**config.mk**
```make
export PLATFORM = ihp-sg13g2
export DESIGN_NAME = apb_fifo_port
export DESIGN_NICKNAME = d
export VERILOG_FILES = /design/src/rtl/apb_fifo_port.sv
export SDC_FILE = /design/constraint.sdc
export NUM_CORES = 1
export LEC_CHECK = 0
export BUFFER_PORTS_ARGS = -buffer_cell sg13g2_buf_1
export CAP_MARGIN = 0
export CORE_MARGIN = 20
export CORE_UTILIZATION = 35
export DETAILED_ROUTE_END_ITERATION = 8
export GPL_ROUTABILITY_DRIVEN = 1
export PLACE_DENSITY = 0.55
export SLEW_MARGIN = 20
export SYNTH_ARGS = -nofsm -noshare
export SYNTH_HDL_FRONTEND = slang
export SYNTH_SLANG_ARGS = --single-unit
```
**constraint.sdc**
```tcl
create_clock -name clk -period 1.9 [get_ports clk]
set_input_delay 0.285 -clock clk [delete_from_list [all_inputs] [get_ports clk]]
set_output_delay 0.285 -clock clk [all_outputs]
set_load 0.02 [all_outputs]
```
**src/rtl/apb_fifo_port.sv**
```systemverilog
// APB slave exposing NCH external FIFO channels as DATA / STATUS / CNT registers.
// Blocked FIFO accesses wait in WAIT until the FIFO is ready or the timeout expires.
module apb_fifo_port #(
    parameter int unsigned NCH   = 2,
    parameter int unsigned WIDTH = 32,
    parameter int unsigned LVLW  = 5,
    parameter logic [31:0] BASE  = 32'h2000_0000,
    parameter int unsigned TMO   = 16
) (
    input  logic                 clk,
    input  logic                 rst_n,
    input  logic                 psel,
    input  logic                 penable,
    input  logic                 pwrite,
    input  logic [31:0]          paddr,
    input  logic [31:0]          pwdata,
    output logic [31:0]          prdata,
    output logic                 pready,
    output logic                 pslverr,
    output logic [NCH-1:0]       wr_en,
    output logic [WIDTH-1:0]     wr_data,
    output logic [NCH-1:0]       rd_en,
    input  logic [NCH*WIDTH-1:0] rd_data,
    input  logic [NCH-1:0]       fifo_full,
    input  logic [NCH-1:0]       fifo_empty,
    input  logic [NCH*LVLW-1:0]  fifo_level
);

    localparam int unsigned CNTW = 16;
    localparam int unsigned TMOW = 8;

    typedef enum logic [4:0] {
        IDLE  = 5'b00001,
        EVAL  = 5'b00010,
        WAIT  = 5'b00100,
        RDLAT = 5'b01000,
        RESP  = 5'b10000
    } state_t;

    state_t              state_q, state_d;
    logic [TMOW-1:0]     tmo_q, tmo_d;
    logic [NCH*CNTW-1:0] cnt_q, cnt_d;
    logic [31:0]         prdata_q, prdata_d;
    logic                rd_pass_q, rd_pass_d;
    logic                pready_d, pslverr_d;
    logic [NCH-1:0]      wr_en_d, rd_en_d;
    logic [WIDTH-1:0]    wr_data_d;
    logic                cnt_inc, cnt_clr, act;

    // Address decode and per-channel status selection
    logic [31:0]      rel;
    logic [1:0]       ch;
    logic [3:0]       off;
    logic             dec_err, is_stat, is_cnt, blocked;
    logic [NCH-1:0]   ch_oh;
    logic             full_sel, empty_sel;
    logic [LVLW-1:0]  lvl_sel;
    logic [CNTW-1:0]  cnt_sel;
    logic [WIDTH-1:0] rd_sel;

    always_comb begin
        rel       = paddr - BASE;
        ch        = rel[5:4];
        off       = rel[3:0];
        ch_oh     = '0;
        full_sel  = 1'b0;
        empty_sel = 1'b0;
        lvl_sel   = '0;
        cnt_sel   = '0;
        rd_sel    = '0;
        for (int unsigned i = 0; i < NCH; i++) begin
            if (ch == 2'(i)) begin
                ch_oh[i]  = 1'b1;
                full_sel  = fifo_full[i];
                empty_sel = fifo_empty[i];
                lvl_sel   = fifo_level[i*LVLW +: LVLW];
                cnt_sel   = cnt_q[i*CNTW +: CNTW];
                rd_sel    = rd_data[i*WIDTH +: WIDTH];
            end
        end
        dec_err = (rel[31:4] >= 28'(NCH)) || (off[1:0] != 2'd0) || (off[3:2] == 2'd3)
                  || ((off[3:2] == 2'd1) && pwrite);
        is_stat = (off[3:2] == 2'd1);
        is_cnt  = (off[3:2] == 2'd2);
        blocked = pwrite ? full_sel : empty_sel;
    end

    // Next-state and registered-output logic
    always_comb begin
        state_d   = state_q;
        tmo_d     = tmo_q;
        pready_d  = 1'b0;
        pslverr_d = 1'b0;
        prdata_d  = '0;
        rd_pass_d = 1'b0;
        wr_en_d   = '0;
        rd_en_d   = '0;
        wr_data_d = wr_data;
        cnt_inc   = 1'b0;
        cnt_clr   = 1'b0;
        act       = 1'b0;
        case (state_q)
            IDLE: if (psel && penable && !pready) state_d = EVAL;
            EVAL: begin
                if (!psel) begin
                    state_d = IDLE;
                end else if (dec_err) begin
                    state_d   = RESP;
                    pready_d  = 1'b1;
                    pslverr_d = 1'b1;
                end else if (is_stat) begin
                    state_d  = RESP;
                    pready_d = 1'b1;
                    prdata_d = 32'({full_sel, empty_sel, lvl_sel});
                end else if (is_cnt) begin
                    state_d  = RESP;
                    pready_d = 1'b1;
                    if (pwrite) cnt_clr = 1'b1;
                    else        prdata_d = 32'(cnt_sel);
                end else if (blocked) begin
                    state_d = WAIT;
                    tmo_d   = TMOW'(TMO);
                end else begin
                    act = 1'b1;
                end
            end
            WAIT: begin
                if (!psel) begin
                    state_d = IDLE;
                    tmo_d   = '0;
                end else if (!blocked) begin
                    act   = 1'b1;
                    tmo_d = '0;
                end else if (tmo_q <= TMOW'(1)) begin
                    state_d   = RESP;
                    pready_d  = 1'b1;
                    pslverr_d = 1'b1;
                    tmo_d     = '0;
                end else begin
                    tmo_d = tmo_q - TMOW'(1);
                end
            end
            RDLAT: begin
                if (!psel) begin
                    state_d = IDLE;
                end else begin
                    state_d   = RESP;
                    pready_d  = 1'b1;
                    rd_pass_d = 1'b1;
                end
            end
            RESP:    state_d = IDLE;
            default: state_d = IDLE;
        endcase
        if (act) begin
            if (pwrite) begin
                wr_en_d   = ch_oh;
                wr_data_d = WIDTH'(pwdata);
                cnt_inc   = 1'b1;
                state_d   = RESP;
                pready_d  = 1'b1;
            end else begin
                rd_en_d = ch_oh;
                state_d = RDLAT;
            end
        end
    end

    // Push counters: a clear takes priority over an increment on the same channel
    always_comb begin
        cnt_d = cnt_q;
        for (int unsigned i = 0; i < NCH; i++) begin
            if (ch_oh[i]) begin
                if (cnt_clr)      cnt_d[i*CNTW +: CNTW] = '0;
                else if (cnt_inc) cnt_d[i*CNTW +: CNTW] = cnt_q[i*CNTW +: CNTW] + CNTW'(1);
            end
        end
    end

    always_ff @(posedge clk) begin
        if (!rst_n) begin
            state_q   <= IDLE;
            tmo_q     <= '0;
            cnt_q     <= '0;
            prdata_q  <= '0;
            rd_pass_q <= 1'b0;
            pready    <= 1'b0;
            pslverr   <= 1'b0;
            wr_en     <= '0;
            rd_en     <= '0;
            wr_data   <= '0;
        end else begin
            state_q   <= state_d;
            tmo_q     <= tmo_d;
            cnt_q     <= cnt_d;
            prdata_q  <= prdata_d;
            rd_pass_q <= rd_pass_d;
            pready    <= pready_d;
            pslverr   <= pslverr_d;
            wr_en     <= wr_en_d;
            rd_en     <= rd_en_d;
            wr_data   <= wr_data_d;
        end
    end

    // Popped data arrives from the FIFO's own output register in the response cycle
    assign prdata = rd_pass_q ? 32'(rd_sel) : prdata_q;

endmodule

```
==> results of run 1 <==
==> flip-flops by register name (all words and copies together) (netlist names) <==
signal,count
cnt_q,32
wr_data,32
prdata_q,16
tmo_q,8
state_q,5
rd_en,2
wr_en,2
pready,1
pslverr,1
rd_pass_q,1
==> logic make-up (layout without fill, tap and decap cells) <==
group / Yosys count / in the layout
other cells: 1 / 100
compound gates: 201 / 201
flops: 100 / 100
simple gates: 365 / 365
xor+xnor: 7 / 7
mux: 9 / 9
buf+inv: 85 / 359
==> cell type report <==
type / instances / area share [%]
flip-flops and latches: 100 / 34.3
repair buffers: 305 / 15.8
tie cells: 100 / 5.08
inverters: 25 / 0.953
multi-input cells: 582 / 38.1
clock inverters: 12 / 0.457
clock buffers: 17 / 5.25
==> final timing paths <==
| check | startpoint | endpoint | slack (ns) | depth (start not counted) |
|---|---|---|---|---|
| worst max-delay path | state_q[1] | wr_data[6] | 0.21 | 11 |
| worst min-delay path | pwdata[15] | wr_data[15] | 0.15 | 3 |
| worst max register to register | state_q[1] | wr_data[6] | 0.21 | 11 |
| worst min register to register | tmo_q[7] | tmo_q[7] | 0.28 | 2 |
==> report_power, final <==
| group | internal, W | switching, W |
|---|---|---|
| Clock | 0.00128 | 0.000650 |
| Combinational | 0.000109 | 0.000156 |
| Sequential | 0.00286 | 0.00000699 |
==> metal layers <==
layer	global-route usage (%)	routed length (um)	vias to the layer above
Metal1	-	-	3349
Metal2	17.0	12600	2666
Metal3	14.9	15000	105
Metal4	0.0833	566	0
Metal5	0	0	-
==> per-stage QoR <==
stage          hold WS, ns  std cells  utilization (%)
4_1_cts              0.127       1141             46.4
5_1_grt              0.128       1141             46.4
6_report             0.153       1141             46.4
3_5_place_dp         0.269       1112             43.7
3_3_place_gp         0.267       1110             43.7
2_1_floorplan        0.249        867                -
==> synthesized netlist by cell type, types with 3 or more instances <==
cell type    n  area, um^2
a21o_1      21         267
a21oi_1    117        1060
a221oi_1    15         218
and2_1      17         154
and3_1       7        88.9
and4_1       7         102
buf_1       38         276
buf_2       14         127
buf_4        5        72.6
buf_8        3        70.8
dfrbpq_1   100        4900
inv_1       25         136
mux2_1       9         163
nand2_1    126         914
nand2b_1    43         390
nand3_1     30         272
nand4_1     15         163
nor2_1      41         298
nor2b_1     34         308
nor3_1      17         154
nor3_2       3        49.0
nor4_1      12         131
o21ai_1     46         417
or2_1        4        36.3
or4_1        3        43.5
xnor2_1      7         102
==> worst min-delay path, cell delays in order <==
cell	delay (ns)
buf_1	0.05
nand2_1	0.03
a21oi_1	0.05
==> results.yml, run 1 <==
run_status:
  run_status: "complete, but fails checks"
  violations: "max-fanout violations"
grt:
  grt_pass1_wl_mm: 43.4
  antenna_found_initial: 0
  grt_start_max_net_pins: 17
  overflow: 0
  grtUsageTotal_pct: 7.96
  grt_pass1_vias: 6410
placed_design:
  gp_congestion: 0.653
  post-place-ws_ns: 0.0463
  detailed_place_hpwl_mm: 23.7
  placed_cell_area_mm2: 0.0135
  portBuffers: 216
sta:
  hold_viol: 0
  post-route-period-util_pct: 88.9
  worst_slew_pin_slew_ns: 0.318
  slew_headroom_pct: 87.3
  rsz0062_at_grt: "no"
  setup_ws_ns: 0.212
  min_period_ns: 1.69
  fmaxAchievable_mhz: 592
  finClkSkew_ns: 0.00277
  setup_viol: 0
  drv_fanout: 1
  timing.setup.tns_ns: 0
  slew_viol_final: 0
floorplan:
  ios: 217
  core_mm2: 0.0308
  nWellTaps: 0
  start_util_pct: 35.8
  chipWidth_um: 218
  die_y_um: 218
  die_area_mm2: 0.0473
  row_count: 46
setup_path:
  critical_path_required_ns: 2.07
  cpPeakStageDelay_ns: 0.22
  cp_top_family: "buffers and inverters"
  critPathMaxFanout: 8
  cp_num_buf_inv: 5
  arrival_ns: 1.86
  cp_cell_sequence: "buf_1, nor2_1, nand3_1, buf_1, nor2_1, a21o_1, buf_8, buf_2, buf_1, nand2_1, a21oi_1"
  setup.worst_path.class: "reg -> reg"
  crit_top_cell: "buf_1"
  cp-end-kind: "register"
  crit_slowest_cell: "dfrbpq_1"
  crit_path_start_kind: "register"
cells_and_area:
  regArea_mm2: 0.00490
  n_antenna_cell: 0
  final_cell_mix: "buf_1, nand2_1, a21oi_1"
  design_area_mm2: 0.0143
  multiInputGateArea_mm2: 0.00545
  nFillCells: 1937
  drive_above_1_share_pct: 2.98
  nets: 1278
  syn_to_final_growth_pct: 29.4
  final_common_cell: "buf_1"
pwr:
  total_power_w: 0.00506
  leakagePower_nw: 1080
  irDropWorstVdd_v: 0.0103
  power.density_mw_per_mm2: 355
clock_network:
  cts_tree: "done"
  ctsHoldBuffers: 0
  cts-root-buf: "buf_8"
  clockBufferDepth: 2
  clkSinkCount: 100
  clock_latency_ns: 0.30
  cts_buffers: 17
  cts_setup_buffers: 0
  path_clk_slew_ns: 0.03
  htreeDepth: 4
  ctsResizeCount: 0
logic_synthesis:
  seq_area_frac_synth_pct: 44.4
  syn_avg_cell_area_um2: 14.4
  syn_area_mm2: 0.0110
  synth_comb_area_leader: "simple AND/OR/NAND/NOR gates"
  ys_ff_latch: 100
  synth_xor_area_share_pct: 0.921
  ys.flop_type: "dfrbpq_1"
  synth-simple-area-share_pct: 29.0
  synth.distinct_cells: 31
  synthCells: 768
  synth_warnings: 1
  muxShareOfSynthArea_pct: 1.48
  synth_compound_area_share_pct: 18.0
drt:
  firstDrtPassIters: 4
  first_iter_violations: 291
  vias: 6120
  antenna_left: 0
  drt_wl_total_mm: 28.1
  via_per_inst: 5.36
  post_drt_wl_per_cell_um: 24.6
  route.detailed.drc: 0
min_path:
  hold_class: "in -> reg"
flow_run:
  drv_cap: 0
Power figures use the tool's default switching activity.
==> inputs of run 2 (changes only) <==
PLACE_DENSITY = 0.69   (was 0.55)
==> run 2 against run 1 <==
The run still ends with max-fanout violations unresolved. Via count increased by 1.4%. Sequential share of layout area about the same. Global-route usage decreased by 0.41 points. Register-to-register slack got worse by 0.02 ns. Clock skew increased by 0.0018 ns. Sequential power about the same. Design area about the same.
==> results.yml, run 2 (synthesis gave the netlist of run 1 again) <==
pwr:
  combPwrFrac_pct: 5.2
  power_frac_seq_pct: 56.8
  internal-power_w: 0.00425
  leakagePower_nw: 1090
  switching_share_pct: 15.8
  irDropWorstVdd_v: 0.00708
  power_frac_clock_pct: 38.0
  power.density_mw_per_mm2: 354
  p_switching_w: 0.000799
cells_and_area:
  reg_top3: "cnt_q x32, wr_data x32, prdata_q x16"
  n_antenna_cell: 0
  syn_to_final_growth_pct: 29.4
  nFillCells: 1896
  final_cell_mix: "buf_1, nand2_1, a21oi_1"
  regArea_mm2: 0.00490
  final_common_cell: "buf_1"
  multiInputGateArea_mm2: 0.00545
  drive_above_1_share_pct: 3.16
  post-route-util_pct: 46.3
  nets: 1276
  design_area_mm2: 0.0143
grt:
  grtUsageTotal_pct: 7.55
  grt_pass1_wl_mm: 41.7
  overflow: 0
  antenna_found_initial: 0
  grt_pass1_vias: 6303
  grt_start_max_net_pins: 17
clock_network:
  cts_setup_buffers: 0
  cts-root-buf: "buf_8"
  clkSinkCount: 100
  cts_buffers: 17
  ctsHoldBuffers: 0
  path_clk_slew_ns: 0.03
  cts_tree: "done"
  ctsResizeCount: 0
  clock_latency_ns: 0.30
  clockBufferDepth: 2
  htreeDepth: 4
setup_path:
  rr_worst_depth: 7
  critical_path_required_ns: 2.08
  crit_path_start_kind: "register"
  cp_top_family: "simple AND/OR/NAND/NOR gates"
  reg2reg_to: "cnt_q[14]"
  arrival_ns: 1.89
  cp-end-kind: "register"
  cpPeakStageDelay_ns: 0.26
  crit_cells: 7
  cp_cell_sequence: "nor2_2, and4_1, nand4_1, buf_1, a221oi_1, nand3_1, mux2_1"
  cp_num_buf_inv: 1
  regToRegStartpoint: "state_q[2]"
  setup.worst_path.class: "reg -> reg"
  cp-endpoint: "cnt_q[14]"
  critPathMaxFanout: 6
  rrSetupSlack_ns: 0.19
  worstSetupStartpoint: "state_q[2]"
  crit_slowest_cell: "a221oi_1"
sta:
  setup_ws_ns: 0.188
  slew_headroom_pct: 86.5
  fmaxAchievable_mhz: 584
  setup_viol: 0
  finClkSkew_ns: 0.00462
  hold_viol: 0
  drv_fanout: 1
  post-route-period-util_pct: 90.1
  min_period_ns: 1.71
  rsz0062_at_grt: "no"
  timing.setup.tns_ns: 0
  slew_viol_final: 0
  worst_slew_pin_slew_ns: 0.339
placed_design:
  post-place-ws_ns: 0.111
  detailed_place_hpwl_mm: 22.5
  portBuffers: 216
  gp_congestion: 0.631
  placed_cell_area_mm2: 0.0135
floorplan:
  row_count: 46
  ios: 217
  nWellTaps: 0
  core_mm2: 0.0308
  chipWidth_um: 218
  die_y_um: 218
  die_area_mm2: 0.0473
  start_util_pct: 35.8
flow_run:
  drv_cap: 0
drt:
  wl_metal2_mm: 12.3
  via_per_inst: 5.45
  drt_wl_total_mm: 27.0
  post_drt_wl_per_cell_um: 23.7
  dr_wl_metal3_mm: 14.0
  vias: 6207
  dr_wl_metal4_um: 669
  route.detailed.drc: 0
  firstDrtPassIters: 5
  first_iter_violations: 338
  antenna_left: 0
min_path:
  hold_class: "in -> reg"
run_status:
  violations: "max-fanout violations"
  run_status: "complete, but fails checks"
==> run 2: area by class of cell <==
cell class	count	share of cell area, %
clock inverters	12	0.458
repair buffers	303	15.8
clock buffers	17	5.25
tie cells	100	5.09
inverters	25	0.953
multi-input cells	582	38.2
flip-flops and latches	100	34.3
==> run 2: power groups by stage <==
stage	sequential [W]	combinational [W]	clock [W]
floorplan	0.00289	0.000147	0
global placement	0.00289	0.000251	0
detailed placement	0.00289	0.000256	0
CTS	0.00286	0.000258	0.00196
global route	0.00286	0.000295	0.00204
finish	0.00287	0.000262	0.00192
==> run 2: how the worst min path moves through the flow <==
stage          startpoint          end  slack, ns  cells past startpoint
6_report        pwdata[3]   wr_data[3]       0.16                      3
5_1_grt        pwdata[27]  wr_data[27]       0.13                      3
4_1_cts         pwdata[6]   wr_data[6]       0.13                      3
3_5_place_dp     tmo_q[7]     tmo_q[7]       0.26                      2
3_3_place_gp     tmo_q[7]     tmo_q[7]       0.26                      2
2_1_floorplan    tmo_q[7]     tmo_q[7]       0.25                      2
==> run 2: per-layer routing <==
| layer | part of all wire, % | GRT usage, % | up-vias |
|---|---|---|---|
| Metal1 | - | - | 3352 |
| Metal2 | 46 | 16.7 | 2713 |
| Metal3 | 52 | 13.8 | 136 |
| Metal4 | 2.5 | 0 | 6 |
| Metal5 | 0.11 | 0 | - |
==> run 2: worst min-delay path, cell delays in order <==
cell and delay [ns]:
buf_1 0.05, nand2_1 0.03, a21oi_1 0.05
==> run 2: metrics by stage <==
step | std cells | hold slack [ns] | power [W]
6_report | 1139 | 0.156 | 0.00505
3_3_place_gp | 1110 | 0.263 | 0.00314
5_1_grt | 1139 | 0.127 | 0.00520
2_1_floorplan | 867 | 0.249 | 0.00304
3_5_place_dp | 1110 | 0.264 | 0.00315
4_1_cts | 1139 | 0.132 | 0.00509
